===== config.mk =====
export PLATFORM = asap7
export DESIGN_NAME = io_cell_cfg_regs
export DESIGN_NICKNAME = d
export VERILOG_FILES = /design/src/rtl/io_cell_cfg_pkg.sv /design/src/rtl/apb_reg_decode.sv /design/src/rtl/io_cell_cfg_regs.sv
export SDC_FILE = /design/constraint.sdc
export NUM_CORES = 1
export LEC_CHECK = 0
export BUFFER_PORTS_ARGS = -buffer_cell BUFx2_ASAP7_75t_R
export CORE_MARGIN = 1
export CORE_UTILIZATION = 35
export CORNER = BC
export DETAILED_ROUTE_END_ITERATION = 8
export HOLD_SLACK_MARGIN = 8.0
export PLACE_DENSITY = 0.62
export SLEW_MARGIN = 20
export SYNTH_ARGS = -nofsm -noshare
export SYNTH_HDL_FRONTEND = slang
export SYNTH_SLANG_ARGS = --single-unit

===== constraint.sdc =====
# times in ps, capacitances in fF
create_clock -name clk -period 1060 [get_ports clk]
set_input_delay 318 -clock clk [delete_from_list [all_inputs] [get_ports clk]]
set_output_delay 318 -clock clk [all_outputs]
set_load 5 [all_outputs]

===== src/rtl/io_cell_cfg_pkg.sv =====
// -----------------------------------------------------------------------------
// io_cell_cfg_pkg
// Shared constants for the IO cell configuration register bank: APB register
// map, CTRL/STATUS bit positions and the default cell geometry that is also
// used by the IO cell frame.
// -----------------------------------------------------------------------------
package io_cell_cfg_pkg;

  // Default cell geometry (shared with the IO cell frame)
  localparam int unsigned DEF_IOCELL_CFG_W = 5;
  localparam int unsigned DEF_IOCELL_COUNT = 25;

  // APB bus widths
  localparam int unsigned APB_AW = 12;
  localparam int unsigned APB_DW = 32;

  // Register map (byte addresses)
  localparam logic [APB_AW-1:0] CELL_BASE   = 12'h000;
  localparam logic [APB_AW-1:0] CTRL_ADDR   = 12'h080;
  localparam logic [APB_AW-1:0] STATUS_ADDR = 12'h084;

  // CTRL bit indices
  localparam int unsigned CTRL_COMMIT_BIT = 0;
  localparam int unsigned CTRL_LOCK_BIT   = 1;

  // STATUS bit indices
  localparam int unsigned STATUS_PENDING_BIT = 0;
  localparam int unsigned STATUS_LOCKED_BIT  = 1;

  // Word index of a byte address; the two byte-lane bits are ignored.
  function automatic logic [APB_AW-3:0] word_of(input logic [APB_AW-1:0] addr);
    return addr[APB_AW-1:2];
  endfunction

endpackage


===== src/rtl/apb_reg_decode.sv =====
// -----------------------------------------------------------------------------
// apb_reg_decode
// Pure combinational address decode for the IO cell configuration bank.
// Ports:
//   i_addr       APB byte address (bits [1:0] ignored)
//   o_cell_idx   cell index addressed (valid when o_cell_hit)
//   o_cell_hit   address falls on an implemented CELL[i] register
//   o_ctrl_hit   address is CTRL
//   o_status_hit address is STATUS
//   o_err        address is unmapped
// -----------------------------------------------------------------------------
module apb_reg_decode
  import io_cell_cfg_pkg::*;
#(
  parameter int unsigned CELL_COUNT = DEF_IOCELL_COUNT
) (
  input  logic [APB_AW-1:0] i_addr,
  output logic [4:0]        o_cell_idx,
  output logic              o_cell_hit,
  output logic              o_ctrl_hit,
  output logic              o_status_hit,
  output logic              o_err
);

  logic [APB_AW-3:0] w_word;
  logic              w_unused_lanes;

  // Byte-lane bits carry no information for word registers.
  assign w_unused_lanes = &{1'b0, i_addr[1:0]};

  // Classify the address into cell / ctrl / status / unmapped.
  always_comb begin
    w_word       = word_of(i_addr) - word_of(CELL_BASE);
    o_cell_idx   = w_word[4:0];
    o_cell_hit   = ({22'd0, w_word} < CELL_COUNT);
    o_ctrl_hit   = (word_of(i_addr) == word_of(CTRL_ADDR));
    o_status_hit = (word_of(i_addr) == word_of(STATUS_ADDR));
    o_err        = !(o_cell_hit || o_ctrl_hit || o_status_hit);
  end

endmodule


===== src/rtl/io_cell_cfg_regs.sv =====
// -----------------------------------------------------------------------------
// io_cell_cfg_regs
// APB3 register bank producing the per-pad configuration vector for the IO
// cell frame. Software writes shadow registers and applies them all at once
// with a COMMIT so the pads never see a half-updated configuration. A sticky
// LOCK freezes shadow writes and commits until reset.
// Ports:
//   clk, rst_n        clock, asynchronous active-low reset
//   PADDR..PWDATA     APB3 request
//   PRDATA, PREADY,
//   PSLVERR           APB3 response (zero wait states)
//   cell_cfg          active configuration, cell i at [(i+1)*W-1 : i*W]
//   cfg_updated       one-cycle pulse after each accepted commit
// -----------------------------------------------------------------------------
module io_cell_cfg_regs
  import io_cell_cfg_pkg::*;
#(
  parameter int unsigned              IOCELL_CFG_W   = DEF_IOCELL_CFG_W,
  parameter int unsigned              IOCELL_COUNT   = DEF_IOCELL_COUNT,
  parameter logic [IOCELL_CFG_W-1:0]  IOCELL_CFG_RST = {IOCELL_CFG_W{1'b0}}
) (
  input  logic                                 clk,
  input  logic                                 rst_n,
  input  logic [APB_AW-1:0]                    PADDR,
  input  logic                                 PSEL,
  input  logic                                 PENABLE,
  input  logic                                 PWRITE,
  input  logic [APB_DW-1:0]                    PWDATA,
  output logic [APB_DW-1:0]                    PRDATA,
  output logic                                 PREADY,
  output logic                                 PSLVERR,
  output logic [IOCELL_CFG_W*IOCELL_COUNT-1:0] cell_cfg,
  output logic                                 cfg_updated
);

  logic [IOCELL_COUNT-1:0][IOCELL_CFG_W-1:0] r_shadow;
  logic [IOCELL_COUNT-1:0][IOCELL_CFG_W-1:0] r_active;
  logic                                      r_lock;
  logic                                      r_cfg_updated;

  logic [4:0]              w_cell_idx;
  logic                    w_cell_hit;
  logic                    w_ctrl_hit;
  logic                    w_status_hit;
  logic                    w_addr_err;
  logic                    w_access;
  logic                    w_wr;
  logic                    w_cell_wr;
  logic                    w_commit;
  logic                    w_lock_set;
  logic                    w_pending;
  logic [IOCELL_CFG_W-1:0] w_cell_rd;
  logic [APB_DW-1:0]       w_prdata;
  logic                    w_pslverr;
  logic                    w_unused_wdata;

  apb_reg_decode #(
    .CELL_COUNT (IOCELL_COUNT)
  ) u_decode (
    .i_addr       (PADDR),
    .o_cell_idx   (w_cell_idx),
    .o_cell_hit   (w_cell_hit),
    .o_ctrl_hit   (w_ctrl_hit),
    .o_status_hit (w_status_hit),
    .o_err        (w_addr_err)
  );

  // Upper write-data bits are don't-care for every register.
  assign w_unused_wdata = &{1'b0, PWDATA[APB_DW-1:IOCELL_CFG_W]};

  assign w_access  = PSEL & PENABLE;
  assign w_wr      = w_access & PWRITE;
  // Lock blocks shadow writes and commits; a commit+lock pair commits first
  // because w_commit looks at the lock value before this edge.
  assign w_cell_wr  = w_wr & w_cell_hit & ~r_lock;
  assign w_commit   = w_wr & w_ctrl_hit & PWDATA[CTRL_COMMIT_BIT] & ~r_lock;
  assign w_lock_set = w_wr & w_ctrl_hit & PWDATA[CTRL_LOCK_BIT];
  assign w_pending  = (r_shadow != r_active);

  // Shadow copies written by software.
  always_ff @(posedge clk or negedge rst_n) begin
    if (!rst_n) begin
      for (int i = 0; i < IOCELL_COUNT; i++) begin
        r_shadow[i] <= IOCELL_CFG_RST;
      end
    end else begin
      for (int i = 0; i < IOCELL_COUNT; i++) begin
        if (w_cell_wr && (w_cell_idx == i[4:0])) begin
          r_shadow[i] <= PWDATA[IOCELL_CFG_W-1:0];
        end
      end
    end
  end

  // Active configuration: all cells loaded together on commit.
  always_ff @(posedge clk or negedge rst_n) begin
    if (!rst_n) begin
      for (int i = 0; i < IOCELL_COUNT; i++) begin
        r_active[i] <= IOCELL_CFG_RST;
      end
    end else if (w_commit) begin
      r_active <= r_shadow;
    end
  end

  // Sticky lock and the post-commit pulse.
  always_ff @(posedge clk or negedge rst_n) begin
    if (!rst_n) begin
      r_lock        <= 1'b0;
      r_cfg_updated <= 1'b0;
    end else begin
      r_cfg_updated <= w_commit;
      if (w_lock_set) begin
        r_lock <= 1'b1;
      end
    end
  end

  // Shadow read mux over the addressed cell.
  always_comb begin
    w_cell_rd = {IOCELL_CFG_W{1'b0}};
    for (int i = 0; i < IOCELL_COUNT; i++) begin
      if (w_cell_idx == i[4:0]) begin
        w_cell_rd = r_shadow[i];
      end else begin
        w_cell_rd = w_cell_rd;
      end
    end
  end

  // APB response; data and error are only driven during the access phase.
  always_comb begin
    w_prdata  = {APB_DW{1'b0}};
    w_pslverr = 1'b0;
    if (w_access) begin
      if (w_addr_err) begin
        w_pslverr = 1'b1;
      end else if (w_cell_hit) begin
        if (PWRITE) begin
          w_pslverr = r_lock;
        end else begin
          w_prdata[IOCELL_CFG_W-1:0] = w_cell_rd;
        end
      end else if (w_ctrl_hit) begin
        if (PWRITE) begin
          w_pslverr = r_lock & PWDATA[CTRL_COMMIT_BIT];
        end else begin
          w_prdata[CTRL_LOCK_BIT] = r_lock;
        end
      end else begin
        if (PWRITE) begin
          w_pslverr = 1'b1;
        end else begin
          w_prdata[STATUS_PENDING_BIT] = w_pending;
          w_prdata[STATUS_LOCKED_BIT]  = r_lock;
        end
      end
    end else begin
      w_prdata  = {APB_DW{1'b0}};
      w_pslverr = 1'b0;
    end
  end

  assign PRDATA      = w_prdata;
  assign PSLVERR     = w_pslverr;
  assign PREADY      = w_access;
  assign cell_cfg    = r_active;
  assign cfg_updated = r_cfg_updated;

endmodule


# Yosys cells after proc, flatten, opt, wreduce, memory -nomap -nowiden
# Index checks and enable logic that the tools add are counted.
classes:
  n_lt_le_gt_ge: 1
  n_eq_ne: 27
  mux: 41
  n_bitwise: 10
  n_reduce_logical: 28
op_table:
  columns: ["op", "count"]
  rows:
  - ["$mux 5", 28]
  - ["$ne 125x125->1", 1]
  - ["$eq 5x5->1 const B", 9]
  - ["$eq 5x4->1 const B", 8]
  - ["$logic_and 1x1->1", 25]
  - ["$eq 10x6->1 const B", 2]
  - ["$eq 5x3->1 const B", 4]
  - ["$eq 5x2->1 const B", 2]
  - ["$lt 10x5->1 const B", 1]
  - ["$mux 1", 10]
  - ["$and 1x1->1", 9]
  - ["$eq 5x1->1 const B", 1]
  - ["$logic_not 5->1", 1]
  - ["$mux 2", 2]
  - ["$mux 3", 1]
  - ["$logic_or 1x1->1", 2]
  - ["$not 1->1", 1]
totals:
  ff_bits: 252
  out_inout_bits: 160
  elab_cells: 159

# Longest topological paths before layout
# Gate-level depths: netlist of the first run.
logic_depth:
  depth_word: 30
  mapped_depth: 11

# Cells and area by module
# Synthesis of the first run repeated with hierarchy kept, for this count alone.
hier_totals:
  hier_cells: 1352
  area_unflattened_um2: 200.300
modules_own_cells:
  columns: ["mod", "n_inst", "cells_each", "area_each_um2", "seq_area_each_um2"]
  rows:
  - ["io_cell_cfg_regs", 1, 1335, 198.900, 95.528]
  - ["apb_reg_decode", 1, 17, 1.400, 0.000]

# Worst setup path after synthesis of the first run
# OpenSTA, ideal clock, no wires.
synth_timing:
  path_kind: "input-to-output"
  from: "input PADDR[4]"
  to: "output PRDATA[0]"
  arrival_ps: 523.7
  required_ps: 742.0
  setup_slack_ps: 218.3
  stages: 10
  cell_sequence: "BUFx3 -> OR2x2 -> BUFx2 -> OR3x2 -> OA211x2 -> OA211x2 -> AND4x1 -> OR4x1 -> AND4x1 -> NOR3x1"
synth_between:
  elab_chain_len: 30
  word_cells_on_any_way: 60
  classes_between: "1 x order compare; 26 x eq/ne; 30 x mux; 3 x reduce/logical"
synth_lines:
  columns: ["element", "line_no", "text"]
  rows:
  - ["from (decl)", "io_cell_cfg_regs.sv:24", "input logic [APB_AW-1:0] PADDR,"]
  - ["$logic_not 5->1", "io_cell_cfg_regs.sv:123", "if (w_cell_idx == i[4:0]) begin"]
  - ["$mux 5 (25 in a row)", "io_cell_cfg_regs.sv:123", null]
  - ["$mux 5", "io_cell_cfg_regs.sv:139", "if (PWRITE) begin"]
  - ["$mux 2", "io_cell_cfg_regs.sv:138", "end else if (w_cell_hit) begin"]
  - ["$mux 5 *", "io_cell_cfg_regs.sv:136", "if (w_addr_err) begin"]
  - ["$mux 5 *", "io_cell_cfg_regs.sv:135", "if (w_access) begin"]
  - ["to (decl)", "io_cell_cfg_regs.sv:29", "output logic [APB_DW-1:0] PRDATA,"]
# Every way passes the cells marked *; elsewhere a longest branch is shown, timed or not.

# Worst setup path in the final report of the first run
layout_timing:
  from: "input PADDR[2]"
  to: "output PRDATA[0]"
# The elaborated chain is that of the path after synthesis.

==> impl_metrics.yaml, run 1 <==
sta:
  finalClockSkew_ps: 6.30
  fin_setup_tns_ps: 0
  tightestPinTransition_ps: 209
  fin_crit_ps: 910
  max_freq_mhz: 1100
  setup_slack_ps: 150
  period_share_pct: 85.8
  setup_viol: 0
  rsz0062_at_grt: "no"
  final-max-slew-violation-count: 0
  slew_headroom_pct: 34.6
  hold_violations: 0
floorplan:
  rows: 89
  pin_count: 209
  die_h_microns: 26.1
  core_area_sq_um: 579
  start_util_pct: 35.2
  die_w_microns: 26.1
  die_area_sq_um: 682
placed_design:
  placed_cells: 1893
  dp_slack_ps: 155
  place.detailed.hpwl_microns: 4410
  placed_cell_area_sq_um: 226
  place.gp.congestion: 0.599
  io_buffers: 152
cells_and_area:
  stdcell_count: 1919
  syn_to_final_growth_pct: 14.3
  nets: 1782
  fillCellCount: 2837
  antennaDiodeCount: 0
  layout_common_cells: "252 x DFFASRHQNx1, 252 x TIEHIx1, 158 x INVx1"
  drive_gt1_share_pct: 37.0
  seq_area_sq_um: 95.5
  multi_input_area_sq_um: 94.4
  fin_area_sq_um: 233
yosys:
  synth_seq_area_share_pct: 46.9
  synth_seq_cells: 252
  yosys_warnings: 1
  synth_flop_cell: "DFFASRHQNx1"
  synth_area_leaders: "DFFASRHQNx1 47%, OA21x2 7.0%, NOR2x1 5.5%"
  async_flop_share_pct: 100
  synth_compound_area_share_pct: 19.4
  synth-simple-area-share_pct: 18.1
  synth_comb_area_leader: "compound AO/OA/AOI/OAI gates"
  synth_top_area_cell: "DFFASRHQNx1"
  synth_top_area_share_pct: 46.9
  synth_area_sq_um: 204
  avgSynthCellArea_sq_um: 0.150
  synthDistinctLibCells: 39
  synthXorXnorAreaFrac_pct: 8.82
  synthAdderAreaFrac_pct: 0
  syn_inst: 1361
clocking:
  cts-resized-gates: 0
  cts_sinks: 252
  clock_latency_ps: 65
  post-cts-setup-buffer-count: 0
  clkTransAtPathRegs_ps: 20
  clockBufferDepth: 3
  htreeDepth: 1
  cts_buffers: 15
  cts_tree: "built"
  hold_buffers: 0
  cts_root_buffer: "BUFx8"
routing:
  drtPass1Iterations: 6
  vias_per_cell: 7.62
  drcViolationCount: 0
  wl_per_cell_microns: 3.03
  dr_total_vias: 14600
  drt_iter0_drc: 498
  drtAntennaViolNets: 0
  routed_wl_microns: 5820
power:
  power.total_mw: 0.593
  ir_drop_mv: 1.28
  leakage_nw: 136
  power.density_nw_per_um2: 2550
worst_setup_path:
  slowest_delay_ps: 58
  required_ps: 742
  slowest_stage: "OR5x1"
  arrival_ps: 592
  reg2reg_depth: 6
  cp.depth: 10
  start_kind: "input pin"
  cp_num_buf_inv: 3
  path_cells: "BUFx2 -> INVx1 -> OR5x1 -> OA211x2 -> OR4x1 -> AND4x1 -> OR4x1 -> AND4x1 -> NOR3x1 -> BUFx2"
  path_delay_family: "simple AND/OR/NAND/NOR gates"
  critPathKind: "input pin to output port"
  worstSetupEndpointType: "output port"
  worstPathMaxFanout: 19
grt:
  grt_pass1_wl_microns: 8200
  grt_pass1_vias: 12300
  grt_overflow: 0
  grt.m2_usage_pct: 24.1
  grt_start_max_net_pins: 108
  busiest_layer: "M2"
  grt_use_m4_pct: 3.48
  groute.usage.overall_pct: 10.0
  grt_use_m3_pct: 19.6
outcome:
  outcome: "finished clean"
worst_hold_path:
  holdPathStages: 2
  hp-class: "flip-flop to flip-flop"
flow_run:
  maxCapViolations: 0
[worst reg2reg max path: cells and delay by family, from the launching register on]
kind	cells	stage delay (ps)
DFF	1	46
and+or+nand+nor	3	213
AOI/OAI and AO/OA	1	19
buffers and inverters	2	135
[final cells by class]
cell class | count | share of cell area (%)
Clock buffer | 22 | 2.42
Inverter | 159 | 3.00
Tap cell | 178 | 2.23
Tie cell | 279 | 5.25
Clock inverter | 3 | 0.219
Sequential cell | 252 | 41.1
Timing Repair Buffer | 161 | 5.25
Multi-Input combinational cell | 865 | 40.6
[per-stage QoR]
stage	hold slack, ps	util [%]
2_1_floorplan	53.3	-
3_3_place_gp	54.6	39.1
3_5_place_dp	54.5	39.1
4_1_cts	53.5	40.1
5_1_grt	53.8	40.2
6_report	53.2	40.2
[cells by family after synthesis]
group,Yosys count
buf+inv,242
flops,252
other cells,2
xor+xnor,112
compound gates,367
simple gates,386
[path summary, 6_finish.rpt]
check                              startpoint             to  slack [ps]
max in group asynchronous               rst_n   r_shadow[10]         643
worst min register to register  r_shadow[123]  cell_cfg[123]          53
min in group asynchronous               rst_n   cell_cfg[83]         264
worst max-delay path                 PADDR[2]      PRDATA[0]         150
worst max register to register         r_lock   cell_cfg[17]         631
worst min-delay path            r_shadow[123]  cell_cfg[123]          53
[registers in the layout, summed over array words and instances (netlist names)]
signal	cells
cell_cfg	125
cfg_updated	1
r_lock	1
r_shadow	125
[report_power, final]
group | leakage, nW | switching, mW | total [mW] | internal, mW
Combinational | 101 | 0.0389 | 0.0556 | 0.0166
Clock | 5.76 | 0.132 | 0.282 | 0.150
Sequential | 28.9 | 0.00285 | 0.256 | 0.253
Total | 136 | 0.173 | 0.593 | 0.420
[synthesized netlist by cell type, types with 4 or more instances]
library cell / number
AND2x2: 6
AND4x1: 25
AND5x1: 6
AO21x1: 47
AO21x2: 100
AO221x1: 6
AO22x1: 8
BUFx2: 74
BUFx3: 5
DFFASRHQNx1: 252
INVx1: 159
NAND2x1: 126
NOR2x1: 127
NOR2x2: 20
OA211x2: 25
OA21x2: 139
OA222x2: 4
OA22x2: 26
OAI21x1: 5
OR2x2: 12
OR3x1: 17
OR4x1: 24
OR5x1: 9
XNOR2x2: 59
XOR2x2: 53
[per-layer routing]
metal  vias up  share of wire, %  wire length [microns]
M1        4949                 -                      -
M2        8390                36                   2110
M3        1141                47                   2750
M4         144                13                    762
M5           2               3.3                    195
M6           0             0.017                      1
M7           -                 0                      0
Power figures use the tool's default switching activity.
==> run 2, diff against run 1 <==
--- a/config.mk
+++ b/config.mk
@@ -15,4 +15,6 @@
 export SLEW_MARGIN = 20
 export SYNTH_ARGS = -nofsm -noshare
 export SYNTH_HDL_FRONTEND = slang
+export SYNTH_HIERARCHICAL = 1
+export SYNTH_MINIMUM_KEEP_SIZE = 0
 export SYNTH_SLANG_ARGS = --single-unit
==> run 2 against run 1 <==
  * Sequential cell count unchanged
  * Critical path depth decreased by 2
  * Die area decreased by 1.5%
  * Design area decreased by 1.3%
  * Combinational power decreased by 9.9%
  * Sequential share of layout area increased by 0.53 points
  * Synthesized cell count decreased by 0.81%
  * Global-route usage about the same
  * Non-clock buffer count decreased by 2
  * Worst hold slack got worse by 0.63 ps
  * Fmax increased by 4.3%
  * Clock skew increased by 0.14 ps
==> impl_metrics.yaml, run 2 <==
outcome:
  outcome: "finished clean"
clocking:
  cts_tree: "built"
  cts_buffers: 16
  clockBufferDepth: 3
  clock_latency_ps: 67
  hold_buffers: 0
  htreeDepth: 1
  clkTransAtPathRegs_ps: 16
  cts_sinks: 252
  cts_root_buffer: "BUFx8"
  post-cts-setup-buffer-count: 0
  cts-resized-gates: 0
routing:
  dr_total_vias: 14700
  vias_per_cell: 7.74
  drtPass1Iterations: 4
  wl_per_cell_microns: 3.02
  routed_wl_microns: 5750
  drcViolationCount: 0
  drtAntennaViolNets: 0
  drt_iter0_drc: 319
sta:
  setup_viol: 0
  fin_crit_ps: 872
  slew_headroom_pct: 32.1
  hold_violations: 0
  hold_ws_ps: 52.6
  final-max-slew-violation-count: 0
  period_share_pct: 82.3
  tightestPinTransition_ps: 217
  max_freq_mhz: 1150
  rsz0062_at_grt: "no"
  fin_setup_tns_ps: 0
  finalClockSkew_ps: 6.44
yosys:
  avgSynthCellArea_sq_um: 0.148
  synth_area_sq_um: 200
  syn_inst: 1350
  yosys_warnings: 33
worst_setup_path:
  worstSetupEndpointType: "output port"
  required_ps: 742
  worstPathMaxFanout: 14
  start_kind: "input pin"
  critPathKind: "input pin to output port"
  arrival_ps: 554
  reg2reg_depth: 4
floorplan:
  die_area_sq_um: 672
  core_area_sq_um: 567
  rows: 88
  die_h_microns: 25.9
  start_util_pct: 35.3
  die_w_microns: 25.9
  pin_count: 209
cells_and_area:
  nets: 1766
  multi_input_area_sq_um: 90.8
  stdcell_count: 1902
  final_util_pct: 40.5
  drive_gt1_share_pct: 28.0
  syn_to_final_growth_pct: 14.7
  antennaDiodeCount: 0
  seq_area_sq_um: 95.5
  fillCellCount: 2744
  fin_area_sq_um: 230
  layout_common_cells: "252 x DFFASRHQNx1, 252 x TIEHIx1, 159 x INVx1"
power:
  ir_drop_mv: 1.07
  power.density_nw_per_um2: 2630
  leakage_nw: 129
grt:
  grt_start_max_net_pins: 115
  grt_overflow: 0
  grt.m2_usage_pct: 25.1
  grt_pass1_wl_microns: 8130
  grt_use_m4_pct: 2.95
  busiest_layer: "M2"
  groute.usage.overall_pct: 9.99
  grt_use_m3_pct: 19.6
  grt_pass1_vias: 12400
placed_design:
  place.gp.congestion: 0.610
  io_buffers: 152
  place.detailed.hpwl_microns: 4380
  placed_cells: 1874
  placed_cell_area_sq_um: 222
worst_hold_path:
  hp-class: "flip-flop to flip-flop"
  holdPathStages: 2
flow_run:
  maxCapViolations: 0
## run 2: layout make-up
class / instances / area share (%)
clock buffers: 22 / 2.57
multi-input cells: 848 / 39.5
clock inverters: 5 / 0.425
flip-flops and latches: 252 / 41.6
tie cells: 279 / 5.31
repair buffers: 159 / 5.24
inverters: 161 / 3.08
well taps: 176 / 2.24
## run 2: metrics by stage
step,total power [mW],worst slack (ps)
floorplan,0.301,251
global placement,0.312,198
detailed placement,0.312,198
CTS,0.605,197
global route,0.618,187
finish,0.603,188
## run 2: power breakdown
part / leakage (nW) / internal, mW / switching (mW)
clock network: 6.34 / 0.160 / 0.137
logic: 94.0 / 0.0138 / 0.0362
registers: 28.9 / 0.253 / 0.00321
## run 2: path summary, 6_finish.rpt
kind / startpoint / endpoint / slack, ps
max: PADDR[3] / PRDATA[0] / 188
min: r_shadow[111] / cell_cfg[111] / 53
max reg2reg: r_lock / cell_cfg[31] / 731
min reg2reg: r_shadow[111] / cell_cfg[111] / 53
max in group asynchronous: rst_n / cell_cfg[74] / 613
min in group asynchronous: rst_n / cell_cfg[21] / 263
## run 2: per-layer routing
layer	vias up	wire, microns
M1	4987	-
M2	8453	2230
M3	1169	2720
M4	110	687
M5	0	112
M6	0	0
M7	-	0
## run 2: worst max-delay path, cell delays in order
cell and delay (ps):
BUFx2 25, INVx1 33, OR4x1 56, OR2x2 28
OA211x2 27, AND4x1 15, AOI221x1 18, BUFx2 25
==> run 3, diff against run 2 <==
==> constraint.sdc (replaced) <==
# times in ps, capacitances in fF
create_clock -name clk -period 880 [get_ports clk]
set_input_delay 264 -clock clk [delete_from_list [all_inputs] [get_ports clk]]
set_output_delay 264 -clock clk [all_outputs]
set_load 5 [all_outputs]
==> run 3 against run 2 <==
  * Sequential cell count stayed put
  * Worst hold slack better by 0.71 ps
  * Setup slack worse by 69 ps
  * Count of clock-buffer cells in the layout is 3 lower
  * Register-to-register slack worse by 170 ps
  * Critical path type unchanged
  * Largest cell class unchanged
  * Highest routed layer unchanged
==> impl_metrics.yaml, run 3 (synthesized netlist as in run 2, its figures left out) <==
outcome:
  outcome: "finished clean"
cells_and_area:
  syn_to_final_growth_pct: 14.3
  final_util_pct: 40.4
  drive_gt1_share_pct: 28.0
  layout_common_cells: "252 x DFFASRHQNx1, 252 x TIEHIx1, 159 x INVx1"
  nets: 1769
  antennaDiodeCount: 0
  fillCellCount: 2782
  stdcell_count: 1902
clocking:
  cts_root_buffer: "BUFx8"
  clock_latency_ps: 66
  cts_sinks: 252
  clkTransAtPathRegs_ps: 15
  cts_buffers: 15
  cts-resized-gates: 0
  htreeDepth: 1
  hold_buffers: 0
  clockBufferDepth: 3
  cts_tree: "built"
  post-cts-setup-buffer-count: 0
power:
  switching_share_pct: 29.4
  leakage_nw: 129
  ir_drop_mv: 1.36
  power.total_mw: 0.689
  clkPwrFrac_pct: 46.3
  seqPwrFrac_pct: 44.8
  netSwitchingPower_mw: 0.202
  intPower_mw: 0.486
  pwr-share-comb_pct: 8.9
  power.density_nw_per_um2: 3010
routing:
  drcViolationCount: 0
  wl_per_cell_microns: 3.03
  drtAntennaViolNets: 0
  drt_iter0_drc: 327
  drtPass1Iterations: 4
  vias_per_cell: 7.64
  routed_wl_microns: 5760
  dr_total_vias: 14500
flow_run:
  maxCapViolations: 0
sta:
  tightestPinTransition_ps: 232
  final-max-slew-violation-count: 0
  rsz0062_at_grt: "no"
  max_freq_mhz: 1310
  hold_violations: 0
  finalClockSkew_ps: 4.91
  period_share_pct: 86.5
  setup_viol: 0
  slew_headroom_pct: 27.4
  hold_ws_ps: 53.3
  fin_setup_tns_ps: 0
  fin_crit_ps: 761
worst_setup_path:
  cp_num_buf_inv: 3
  crit_top_cell: "BUFx2"
  arrival_ps: 497
  critPathKind: "input pin to output port"
  worstPathMaxFanout: 14
  path_cells: "BUFx2 -> INVx1 -> OR4x1 -> OR2x2 -> OA211x2 -> AND4x1 -> AOI221x1 -> BUFx2"
  path_delay_family: "simple AND/OR/NAND/NOR gates"
  required_ps: 616
  start_kind: "input pin"
  slowest_stage: "OR4x1"
  worstSetupEndpointType: "output port"
  slowest_delay_ps: 56
placed_design:
  io_buffers: 152
  placed_cells: 1877
  place.detailed.hpwl_microns: 4400
  place.gp.congestion: 0.618
grt:
  groute.usage.overall_pct: 10.0
  grt_pass1_wl_microns: 8180
  grt_pass1_vias: 12500
  grt_start_max_net_pins: 117
  grt_overflow: 0
floorplan:
  pin_count: 209
  die_area_sq_um: 672
  core_area_sq_um: 567
  rows: 88
  die_w_microns: 25.9
  start_util_pct: 35.3
  die_h_microns: 25.9
worst_hold_path:
  hp-class: "flip-flop to flip-flop"
run 3: path summary, 6_finish.rpt:
path / from / end / slack (ps) / depth (start not counted)
max: PADDR[3] / PRDATA[0] / 119 / 8
min: r_shadow[26] / cell_cfg[26] / 53 / 2
max reg2reg: r_lock / r_shadow[119] / 562 / 5
min reg2reg: r_shadow[26] / cell_cfg[26] / 53 / 2
max in group asynchronous: rst_n / cell_cfg[88] / 527 / 3
min in group asynchronous: rst_n / cell_cfg[38] / 199 / 1
run 3: layout make-up:
class	count	area, sq um	share of cell area, %
sequential	252	95.5	41.7
timing repair buffer	163	12.7	5.56
inverter	161	7.07	3.09
multi-input combinational	848	90.8	39.7
tie	279	12.2	5.33
clock inverter	4	0.350	0.153
clock buffer	19	5.09	2.22
tap	176	5.13	2.24
run 3: tightest hold or removal path, cell delays in order (launching register included):
cell         delay [ps]
DFFASRHQNx1          51
NAND2x1               8
OA21x2               12
run 3: per-layer routing:
| metal | track usage (%) | wire length (microns) | vias up |
|---|---|---|---|
| M5 | 1.44 | 131 | 0 |
| M2 | 24.9 | 2210 | 8291 |
| M1 | - | - | 4990 |
| M4 | 3.36 | 710 | 118 |
| M7 | 0 | 0 | - |
| M3 | 19.5 | 2710 | 1131 |
| M6 | 0 | 0 | 0 |
run 3: per-stage QoR:
step / cell area (sq um) / setup slack (ps)
2_1_floorplan: 212 / 179
3_3_place_gp: 223 / 126
3_5_place_dp: 223 / 127
4_1_cts: 228 / 126
5_1_grt: 229 / 116
6_report: 229 / 119
run 3: power by group through the flow:
stage	registers, mW	clock network, mW	logic (mW)
after detailed placement	0.317	0	0.0589
after floorplan	0.315	0	0.0470
after global routing	0.308	0.332	0.0640
after CTS	0.309	0.321	0.0591
final	0.309	0.319	0.0610
after global placement	0.317	0	0.0588
